===== src/rtl/kmkz_irq_timer.sv =====
// kmkz_irq_timer: 32-line interrupt collector (level or rising-edge per line)
// plus a reloading down-counter that emits a one-cycle tick every PERIOD+1
// cycles. Pending & enabled lines and the tick feed the exception unit.
module kmkz_irq_timer #(
  parameter int SYNC_STAGES = 2
) (
  input  logic        clk_i,
  input  logic        rst_i,
  input  logic [31:0] irq_i,
  input  logic        bus_sel_i,
  input  logic        bus_we_i,
  input  logic [2:0]  bus_addr_i,
  input  logic [31:0] bus_wdata_i,
  output logic [31:0] bus_rdata_o,
  output logic [31:0] exp_irq_o,
  output logic        exp_tick_o
);

  localparam logic [2:0] ADDR_PENDING = 3'd0;
  localparam logic [2:0] ADDR_ENABLE  = 3'd1;
  localparam logic [2:0] ADDR_EDGE    = 3'd2;
  localparam logic [2:0] ADDR_PERIOD  = 3'd3;
  localparam logic [2:0] ADDR_COUNT   = 3'd4;
  localparam logic [2:0] ADDR_CTRL    = 3'd5;

  logic [31:0] sync_q [SYNC_STAGES];
  logic [31:0] sync;
  logic [31:0] sync_d;
  logic [31:0] pending;
  logic [31:0] enable;
  logic [31:0] edge_mode;
  logic [31:0] period;
  logic [31:0] count;
  logic        run;

  logic        wr;
  logic        rd;
  logic [31:0] w1c_mask;
  logic [31:0] rise;
  logic [31:0] pending_nxt;
  logic [31:0] rd_mux;
  logic        advance;

  assign sync      = sync_q[SYNC_STAGES-1];
  assign wr        = bus_sel_i & bus_we_i;
  assign rd        = bus_sel_i & ~bus_we_i;
  assign w1c_mask  = (wr && bus_addr_i == ADDR_PENDING) ? bus_wdata_i : 32'h0;
  assign rise      = sync & ~sync_d;
  assign advance   = run && (period != 32'h0);
  assign exp_irq_o = pending & enable;

  // Edge lines: a new edge beats a same-cycle W1C; level lines just follow sync.
  assign pending_nxt = (edge_mode & (rise | (pending & ~w1c_mask)))
                     | (~edge_mode & sync);

  // Metastability chain for the asynchronous lines, plus the edge-detect delay.
  always_ff @(posedge clk_i or negedge rst_i) begin
    if (!rst_i) begin
      for (int i = 0; i < SYNC_STAGES; i++) sync_q[i] <= 32'h0;
      sync_d <= 32'h0;
    end else begin
      sync_q[0] <= irq_i;
      for (int i = 1; i < SYNC_STAGES; i++) sync_q[i] <= sync_q[i-1];
      sync_d <= sync;
    end
  end

  // Interrupt registers: pending update every cycle, RW mask/mode registers.
  always_ff @(posedge clk_i or negedge rst_i) begin
    if (!rst_i) begin
      pending   <= 32'h0;
      enable    <= 32'h0;
      edge_mode <= 32'h0;
    end else begin
      pending <= pending_nxt;
      if (wr && bus_addr_i == ADDR_ENABLE) enable    <= bus_wdata_i;
      if (wr && bus_addr_i == ADDR_EDGE)   edge_mode <= bus_wdata_i;
    end
  end

  // Timer: a PERIOD write reloads COUNT outright; otherwise count down and
  // reload with a tick on reaching zero, only while running with PERIOD != 0.
  always_ff @(posedge clk_i or negedge rst_i) begin
    if (!rst_i) begin
      period     <= 32'h0;
      count      <= 32'h0;
      run        <= 1'b0;
      exp_tick_o <= 1'b0;
    end else begin
      exp_tick_o <= 1'b0;
      if (wr && bus_addr_i == ADDR_CTRL) run <= bus_wdata_i[0];
      if (wr && bus_addr_i == ADDR_PERIOD) begin
        period <= bus_wdata_i;
        count  <= bus_wdata_i;
      end else if (advance) begin
        if (count == 32'h0) begin
          count      <= period;
          exp_tick_o <= 1'b1;
        end else begin
          count <= count - 32'd1;
        end
      end
    end
  end

  // Read data selection for the addressed register.
  always_comb begin
    rd_mux = 32'h0;
    case (bus_addr_i)
      ADDR_PENDING: rd_mux = pending;
      ADDR_ENABLE:  rd_mux = enable;
      ADDR_EDGE:    rd_mux = edge_mode;
      ADDR_PERIOD:  rd_mux = period;
      ADDR_COUNT:   rd_mux = count;
      ADDR_CTRL:    rd_mux = {31'h0, run};
      default:      rd_mux = 32'h0;
    endcase
  end

  // Registered read port; holds the last read value between reads.
  always_ff @(posedge clk_i or negedge rst_i) begin
    if (!rst_i) bus_rdata_o <= 32'h0;
    else if (rd) bus_rdata_o <= rd_mux;
  end

endmodule


===== config.mk =====
export PLATFORM = asap7
export DESIGN_NAME = kmkz_irq_timer
export DESIGN_NICKNAME = d
export VERILOG_FILES = /design/src/rtl/kmkz_irq_timer.sv
export SDC_FILE = /design/constraint.sdc
export NUM_CORES = 1
export LEC_CHECK = 0
export BUFFER_PORTS_ARGS = -buffer_cell BUFx2_ASAP7_75t_R
export CAP_MARGIN = 10
export CORE_ASPECT_RATIO = 0.75
export CORE_MARGIN = 1.2
export CORE_UTILIZATION = 60
export CORNER = TC
export DETAILED_ROUTE_END_ITERATION = 8
export PLACE_DENSITY = 0.86
export SETUP_SLACK_MARGIN = 5.0
export SYNTH_ARGS = -nofsm -noshare
export SYNTH_HDL_FRONTEND = slang
export SYNTH_SLANG_ARGS = --single-unit

===== constraint.sdc =====
# times in ps, capacitances in fF
create_clock -name clk_i -period 830 [get_ports clk_i]
set_clock_uncertainty 10 [all_clocks]
set_input_delay 0 -clock clk_i [delete_from_list [all_inputs] [get_ports clk_i]]
set_output_delay 0 -clock clk_i [all_outputs]
set_load 10 [all_outputs]

After elaboration in Yosys (flattened, before gate mapping)
Index checks and enable logic that the tools add are counted.
Word-level totals
  flip-flop bits (word level): 290
  input bits: 71
Cells by class
  add/subtract/negate cells: 1
  eq/ne operators: 5
  mux-type cells: 8
  bitwise logic cells: 13
  reduce and logical (&&, ||, !) cells: 10
Operators with widths (count)
  case mux 32 bit (6 select lines): 1
  bitwise AND 32 bit: 5
  two-way mux 32 bit: 4
  inverter 32 bit: 3
  bitwise OR 32 bit: 2
  logical NOT 32 bit: 1
  nonzero test 32 bit: 1
  subtractor 32 x 1 -> 32 bit (second input constant): 1
  equality test 3 x 2 -> 1 bit (second input constant): 2
  equality test 3 bit (second input constant): 2
  logical AND 1 bit: 6
  equality test 3 x 1 -> 1 bit (second input constant): 1
  logical NOT 3 bit: 1
  two-way mux 1 bit: 3
  bitwise AND 1 bit: 2
  nonzero test 2 bit: 1
  inverter 1 bit: 1

Logic depth before layout (Yosys ltp)
Gate-level depths: netlist of run 1.
  depth after elaboration: 8
  gate-level depth with buffers: 8
  depth with buffers taken out: 5

Least setup slack after synthesis of run 1
No wires, ideal clock.
  kind: reg2reg
  start point: register count[1]
  end point: register count[30]
  arrival: 286.3 ps
  path slack: 514.8 ps
  stages on the path, launching flop included: 8
  buffers on the path: 2
  clock period less this slack: 315.2 ps
  path through: DFFASRHQNx1 > AND5x2 > AND4x1 > BUFx6f > BUFx12f > AND2x4 > AND4x1 > AO211x2
On the way
  longest elaborated chain between the ends: 4
  elaborated cells on any way between the ends: 5
  classes of those cells: add/sub (1); mux (3); reduce/logical (1)
RTL lines
  start, declared: line 33  | logic [31:0] count;
  start signal, assigned: line 94  | count <= bus_wdata_i;
  start signal, assigned: line 97  | count <= period;
  start signal, assigned: line 100  | count <= count - 32'd1;
  subtractor 32 x 1 -> 32 bit / logical NOT 32 bit (equally long branches): line 100, 96
  two-way mux 32 bit *: line 96  | if (count == 32'h0) begin
  two-way mux 32 bit *: line 95  | end else if (advance) begin
  two-way mux 32 bit *: line 92  | if (wr && bus_addr_i == ADDR_PERIOD) begin
Every way passes the cells marked *; elsewhere a longest branch is shown, timed or not. The select of a mux whose other input is x is not followed.
A chain may end at the register's enable or synchronous reset.

Worst setup path in the final report of run 1
  start point: register count[16]
  end point: register count[23]
The elaborated chain is that of the path after synthesis.

==> results_dict.tcl, run 1 <==
set metrics [dict create \
    m2_length_um 1491 \
    rows 58 \
    drt-total-wl_um 5269 \
    hold_depth 5 \
    timing.rr.end "count[23]$_DFFE_PN0P_" \
    nets 2204 \
    route.m4.wl_um 865 \
    fillCellCount 1262 \
    netlist_top_cells_count "DFFASRHQNx1, INVx1, AO21x1" \
    synthTopCellsByArea "DFFASRHQNx1, AO21x1, NOR2x1, INVx1, AOI211x1" \
    crit_path_end_kind "flop" \
    period_minus_slack_ps 447.9 \
    cts_hold_buf 354 \
    cts_setup_buffers 0 \
    design.core.area_um2 329.0 \
    r2r_start "count[16]$_DFFE_PN0P_" \
    num_vias 16500 \
    worstSetupStartpointType "flop" \
    slew_headroom_pct -19.00 \
    hold_violations 0 \
    syn_area_um2 200.0 \
    synth_most_common_cell "DFFASRHQNx1" \
    overflow 0 \
    place_ws_ps 392.1 \
    worstSetupPathType "reg -> reg" \
    fin_tns_setup_ps 0 \
    cts_buffer_depth 3 \
    cts_buffers 31 \
    cts-root-buf "BUFx4" \
    hold_end "bus_rdata_o[4]$_DFFE_PN0P_" \
    hp-class "in -> reg" \
    ioPinCount 136 \
    wl_m3_um 2730 \
    insertion_delay_ps 110 \
    r2r_slack_ps 382 \
    fmax_mhz 2232 \
    synth_cell_types 41 \
    required_ps 916 \
    die_w_um 23.48 \
    utilization_pct 81.34 \
    ys_ff_latch 290 \
    antenna_left 0 \
    hold_path.startpoint "bus_sel_i" \
    drv_slew 55 \
    fp.dieArea_um2 427.7 \
    numClockSinks 290 \
    start_util_pct 60.80 \
    drive_gt1_share_pct 42.84 \
    cts_htree_levels 1 \
    critical_path_arrival_ps 534 \
    grtUsageTotal_pct 13.34 \
    power.leakage_nw 175.8 \
    dp_cells 1696 \
    final-setup-viol-count 0 \
    synth_seq_area_share_pct 54.96 \
    drcViolationCount 0 \
    crit_path_start "count[16]$_DFFE_PN0P_" \
    worst_slew_pin_slew_ps 380.8 \
    outcome "finished with violations" \
    rsz0062_at_grt "no" \
    top_layer_used "M6" \
    async_flop_share_pct 100.0 \
    dp_hpwl_um 2845 \
    grt_max_degree 149 \
    dr.pass1.iters 4 \
    period_share_pct 53.97 \
    syn2layout_area_growth_pct 33.79 \
    avgSynthCellArea_um2 0.1648 \
    gp_congestion 0.5793 \
    final.setup.worst_slack_ps 382.1 \
    final_cells 2273 \
    yosys_most_used_dff "DFFASRHQNx1" \
    synth_warnings 1 \
    first_global_vias 14620 \
    die_y_um 18.21 \
    drtIter0Drc 391 \
    pwr_density_cell_nw_per_um2 5051 \
    cts_tree "built" \
    wl_per_cell_um 2.318 \
    grt_pass1_wl_um 7460 \
    violations "slew limit" \
    vdd_ir_drop_max_mv 2.595 \
    vias_per_cell 7.257 \
    crit_fanout 18 \
    synth_area_leader_cell "DFFASRHQNx1" \
    synthCells 1214 \
    path_clk_slew_ps 17 \
    reg2reg_depth 5 \
    yosysTopAreaCellShare_pct 54.96 \
    antenna_cells 0 \
    drv_cap 0 \
    port_buffers 135 \
]
==> per-layer routing <==
layer / global-route usage (%) / vias up
M1: - / 5756
M2: 30.49 / 8806
M3: 28.58 / 1729
M4: 3.881 / 199
M5: 2.451 / 5
M6: 0 / 0
M7: 0 / -
==> final cells by class <==
type                       count  area [µm²]  share of cell area [%]
inverter                     154       6.736                   2.517
tie                          290       12.68                   4.740
clock inverter                 1      0.1166                 0.04359
tap                          116       3.383                   1.264
sequential                   290       109.9                   41.08
clock buffer                  56       7.873                   2.942
timing repair buffer         667       49.48                   18.49
multi-input combinational    699       77.38                   28.92
==> state kept, by name (all words and copies together), names as in the netlist <==
register,cells
run,1
pending,32
period,32
sync,32
sync_q,32
edge_mode,32
count,32
bus_rdata_o,32
sync_d,32
exp_tick_o,1
enable,32
==> stage by stage <==
step	total power, mW	cell area [µm²]	hold WS [ps]
floorplan	0.8985	212.6	-31.16
finish	1.352	267.6	4.097
global route	1.384	267.6	1.262
CTS	1.319	255.1	-87.55
detailed placement	0.9705	221.2	-4.529
global placement	0.9632	221.2	-4.619
==> power breakdown <==
group | total (mW) | internal (mW) | leakage, nW | switching, mW
Clock | 0.319 | 0.174 | 10.3 | 0.145
Sequential | 0.567 | 0.455 | 51.4 | 0.112
Combinational | 0.466 | 0.226 | 114 | 0.240
Total | 1.35 | 0.855 | 176 | 0.496
==> worst max path at each step <==
stage | cells after the start | endpoint
2_1_floorplan | 7 | count[30]$_DFFE_PN0P_
3_3_place_gp | 5 | count[23]$_DFFE_PN0P_
3_5_place_dp | 5 | count[23]$_DFFE_PN0P_
4_1_cts | 5 | count[23]$_DFFE_PN0P_
5_1_grt | 5 | count[23]$_DFFE_PN0P_
6_report | 5 | count[23]$_DFFE_PN0P_
==> placed cells by master (no fill, tap or decap), types with 5 or more instances in the layout <==
master	n
INVx1	154
AND4x1	50
NAND2x1	18
AOI21x1	36
XNOR2x2	24
BUFx8	37
AOI211x1	32
AO211x2	8
BUFx3	11
OR3x1	22
OA211x2	20
AO21x1	127
TIEHIx1	290
BUFx2	669
OA22x2	31
OA222x2	32
OAI21x1	5
NOR2x1	109
NAND3x1	16
AND3x1	57
DFFASRHQNx1	290
OR4x1	5
AO221x1	7
OR2x2	35
OA21x2	6
AND5x1	7
AND2x2	34
==> logic make-up after synthesis <==
group,count (synthesis),synth area share (%)
AOI/OAI and AO/OA,315,19.68
xor gates and xnor gates,24,1.924
buffers and inverters,224,6.327
DFF,290,54.96
other,1,0.02187
and+or+nand+nor,360,17.08
==> worst max-delay path, cell delays in order, from the launching register on <==
cell and delay (ps):
DFFASRHQNx1 84, AND4x1 49, AND4x1 131, NAND2x2 55
AND3x1 52, AO221x2 43
No activity file was read; power rests on OpenSTA's default activity.
==> inputs of run 2 (changes only) <==
- clock period: 830 -> 420 ps (I/O delays scaled with it)
==> results_dict.tcl, run 2 (synthesis gave the netlist of run 1 again) <==
set metrics [dict create \
    path_clk_slew_ps 16 \
    power.leakage_nw 173.4 \
    crit_fanout 22 \
    required_ps 482 \
    dp_cells 1711 \
    crit_path_end_kind "flop" \
    hp-class "in -> reg" \
    vias_per_cell 7.226 \
    cts_buffer_depth 3 \
    slew_headroom_pct 43.40 \
    wl_per_cell_um 2.273 \
    rows 58 \
    grtUsagem3_pct 28.86 \
    dr.pass1.iters 4 \
    numClockSinks 290 \
    hold_ws_ps 3.790 \
    worstSetupStartpointType "flop" \
    antenna_left 0 \
    top_usage_layer "M2" \
    cts_tree "built" \
    cts_buffers 34 \
    drv_cap 0 \
    die_y_um 18.21 \
    drcViolationCount 0 \
    final_cells 2209 \
    mostFrequentLayoutCells "BUFx2, DFFASRHQNx1, TIEHIx1" \
    first_global_vias 14380 \
    port_buffers 135 \
    drv_slew 0 \
    m2_usage_pct 30.89 \
    cts_htree_levels 2 \
    worst_slew_pin_slew_ps 181.1 \
    route.m4.wl_um 816 \
    final_common_cell "BUFx2" \
    fin_tns_setup_ps 0 \
    period_minus_slack_ps 359.4 \
    grt_pass1_wl_um 7517 \
    drt-total-wl_um 5022 \
    hold_violations 0 \
    worstSetupPathType "reg -> reg" \
    critical_path_arrival_ps 421 \
    m2_length_um 1470 \
    vdd_ir_drop_max_mv 4.468 \
    pwr_density_cell_nw_per_um2 10070 \
    ioPinCount 136 \
    antenna_cells 0 \
    drive_gt1_share_pct 41.09 \
    die_w_um 23.48 \
    dp_hpwl_um 2972 \
    overflow 0 \
    wl_m3_um 2608 \
    gp_congestion 0.5923 \
    design.core.area_um2 329.0 \
    start_util_pct 60.80 \
    insertion_delay_ps 96 \
    nets 2143 \
    fmax_mhz 2783 \
    fp.dieArea_um2 427.7 \
    outcome "completed" \
    rsz0062_at_grt "no" \
    final-setup-viol-count 0 \
    grt_max_degree 111 \
    grtUsageTotal_pct 13.48 \
    period_share_pct 85.57 \
    syn2layout_area_growth_pct 31.64 \
    grtUsagem4_pct 4.015 \
    num_vias 15960 \
    cts-root-buf "BUFx4" \
    drtIter0Drc 447 \
]
[run 2: cell types whose count changed in the layout (fill, tap and decap cells not counted), sizes merged]
cell / before / now
INV: 155 / 156
BUF: 723 / 658
[run 2: where the power goes]
| part | internal, mW | switching [mW] | leakage, nW |
|---|---|---|---|
| clock | 0.334 | 0.282 | 10.0 |
| combinational | 0.446 | 0.491 | 112 |
| sequential | 0.900 | 0.198 | 51.4 |
[run 2: worst paths after layout]
check	cells past startpoint	slack, ps	from	to
setup / recovery	6	61	count[1]$_DFFE_PN0P_	count[27]$_DFFE_PN0P_
hold / removal	4	4	bus_sel_i	bus_rdata_o[2]$_DFFE_PN0P_
setup reg to reg	6	61	count[1]$_DFFE_PN0P_	count[27]$_DFFE_PN0P_
hold reg to reg	1	33	sync_q[61]$_DFF_PN0_	sync[29]$_DFF_PN0_
max in group asynchronous	9	282	rst_i	sync_q[56]$_DFF_PN0_
min in group asynchronous	8	15	rst_i	bus_rdata_o[0]$_DFFE_PN0P_
[run 2: cell type report]
cell class | count | area, µm²
inverters | 154 | 6.736
flip-flops and latches | 290 | 109.9
clock inverters | 2 | 0.1458
multi-input cells | 699 | 77.38
clock buffers | 55 | 7.655
repair buffers | 603 | 45.39
fillers | 1305 | 65.65
well taps | 116 | 3.383
tie cells | 290 | 12.68
[run 2: worst max-delay path, stage by stage, from the launching register on]
cell and delay (ps):
DFFASRHQNx1 84, AND5x2 60, AND4x1 48, BUFx6f 40
AND2x4 31, AND4x1 33, AO211x2 24
[run 2: per-layer routing]
metal | share of wire [%] | vias up
M1 | - | 5631
M2 | 29 | 8561
M3 | 52 | 1594
M4 | 16 | 175
M5 | 2.5 | 2
M6 | 0 | 0
M7 | 0 | -
[run 2: repair_timing]
| action | 4_1_cts | 5_1_grt |
|---|---|---|
| hold buffers | 355 | 85 |
| endpoints found under the hold margin | 496 | 48 |
| setup buffers | 0 | 0 |
[run 2: metrics by stage]
stage          power, mW  worst slack, ps  util, %  cell area, µm²
4_1_cts            2.611            68.09    78.03           256.7
3_5_place_dp       1.932            73.40    67.76           222.9
6_report           2.651            60.62    80.04           263.3
3_3_place_gp       1.916            79.93    67.76           222.9
2_1_floorplan      1.776            104.8        -           212.6
5_1_grt            2.721            55.98    80.04           263.3
==> inputs of run 3 (changes only) <==
- CORE_MARGIN: 1.2 -> default
==> results_dict.tcl, run 3 (synthesis gave the netlist of run 1 again) <==
set metrics [dict create \
    hp-class "in -> reg" \
    cts_htree_levels 2 \
    power.leakage_nw 175.4 \
    period_minus_slack_ps 385.2 \
    grtUsageTotal_pct 14.28 \
    drive_gt1_share_pct 41.20 \
    path_cells "AND5x2 > AND4x1 > NAND2x2 > AND3x1 > AO221x2" \
    r2r_slack_ps 35 \
    r2r_start "count[2]$_DFFE_PN0P_" \
    crit_fanout 9 \
    worst_slew_pin_slew_ps 267.2 \
    drtIter0Drc 566 \
    critical_path_arrival_ps 448 \
    final.setup.worst_slack_ps 34.81 \
    grt_max_degree 96 \
    die_y_um 17.81 \
    stdcell_area_um2 264.5 \
    p_total_mw 2.737 \
    vdd_ir_drop_max_mv 4.766 \
    drt-total-wl_um 5249 \
    rsz0062_at_grt "no" \
    required_ps 482 \
    timing.rr.end "count[23]$_DFFE_PN0P_" \
    first_global_vias 14760 \
    cts_buffer_depth 3 \
    fmax_mhz 2596 \
    worstSetupStartpointType "flop" \
    antenna_left 0 \
    reg2reg_depth 5 \
    final_cells 2213 \
    drcViolationCount 0 \
    final-setup-viol-count 0 \
    vias_per_cell 7.398 \
    crit_path_end_kind "flop" \
    multiInputGateArea_um2 77.38 \
    num_vias 16370 \
    regArea_um2 109.9 \
    design.core.area_um2 329.0 \
    hold_end "enable[2]$_DFFE_PN0P_" \
    gp_congestion 0.6227 \
    place_ws_ps 49.38 \
    hold_path.startpoint "bus_wdata_i[2]" \
    path_clk_slew_ps 16 \
    wl_per_cell_um 2.372 \
    insertion_delay_ps 98 \
    cts_buffers 34 \
    mostFrequentLayoutCells "BUFx2, DFFASRHQNx1, TIEHIx1" \
    syn2layout_area_growth_pct 32.26 \
    hold_depth 7 \
    dp_hpwl_um 2930 \
    crit_slowest_cell "DFFASRHQNx1" \
    fp.dieArea_um2 411.1 \
    outcome "completed" \
    worstSetupPathType "reg -> reg" \
    slew_headroom_pct 16.51 \
    drv_cap 0 \
    nets 2148 \
    start_util_pct 60.80 \
    numClockSinks 290 \
    grt_pass1_wl_um 7643 \
    ioPinCount 136 \
    rows 58 \
    postPlaceCellArea_um2 223.2 \
    final_common_cell "BUFx2" \
    hold_violations 0 \
    fillCellCount 1328 \
    fin_tns_setup_ps 0 \
    drv_slew 0 \
    pwr_density_cell_nw_per_um2 10350 \
    antenna_cells 0 \
    cpPeakStageDelay_ps 81 \
    die_w_um 23.08 \
    overflow 0 \
    port_buffers 135 \
    cts_setup_buffers 0 \
    cts_tree "built" \
    dr.pass1.iters 4 \
    dp_cells 1714 \
    period_share_pct 91.71 \
    cts-root-buf "BUFx4" \
]
==> run 3: worst max path at each step <==
stage,startpoint,endpoint,slack [ps],cells past startpoint
6_report,count[2]$_DFFE_PN0P_,count[23]$_DFFE_PN0P_,35,5
5_1_grt,count[2]$_DFFE_PN0P_,count[23]$_DFFE_PN0P_,31,5
4_1_cts,count[2]$_DFFE_PN0P_,count[23]$_DFFE_PN0P_,43,5
3_5_place_dp,count[2]$_DFFE_PN0P_,count[23]$_DFFE_PN0P_,49,5
3_3_place_gp,count[2]$_DFFE_PN0P_,count[2]$_DFFE_PN0P_,60,7
2_1_floorplan,count[1]$_DFFE_PN0P_,count[30]$_DFFE_PN0P_,105,7
==> run 3: routing by layer <==
layer | vias to the layer above | GRT usage (%) | routed length (µm) | part of all wire (%)
M1 | 5640 | - | - | -
M2 | 8868 | 33.27 | 1531 | 29
M3 | 1669 | 29.24 | 2676 | 51
M4 | 195 | 4.946 | 875 | 17
M5 | 0 | 3.007 | 165 | 3.1
M6 | 0 | 0 | 0 | 0
M7 | - | 0 | 0 | 0
==> run 3: worst max-delay path: cells and delay by family (launching register included) <==
| family | cells | cell delay, ps |
|---|---|---|
| AO/OA/AOI/OAI | 1 | 50 |
| AND/OR/NAND/NOR | 4 | 215 |
| flip-flops | 1 | 81 |
==> run 3: what timing repair did <==
action | in CTS | in global routing
hold endpoints to repair | 515 | 34
hold buffers | 358 | 85
endpoints found under the setup margin | 0 | 0
==> run 3: power by group <==
| group | internal (mW) | total [mW] | switching [mW] |
|---|---|---|---|
| clock | 0.398 | 0.687 | 0.289 |
| combinational | 0.451 | 0.957 | 0.506 |
| sequential | 0.900 | 1.09 | 0.193 |
| total | 1.75 | 2.74 | 0.988 |
==> run 3: layout make-up <==
class                           instances  share of cell area [%]
Multi-Input combinational cell        699                   29.25
Inverter                              154                   2.546
Tap cell                              116                   1.279
Tie cell                              290                   4.795
Sequential cell                       290                   41.56
Timing Repair Buffer                  608                   17.24
Clock buffer                           56                   3.335
==> run 3: metrics by stage <==
stage	hold slack [ps]	utilization (%)
floorplan	-31.16	-
global placement	-4.619	67.85
detailed placement	-4.528	67.85
CTS	-74.89	78.53
global route	0.6684	80.41
finish	6.011	80.41
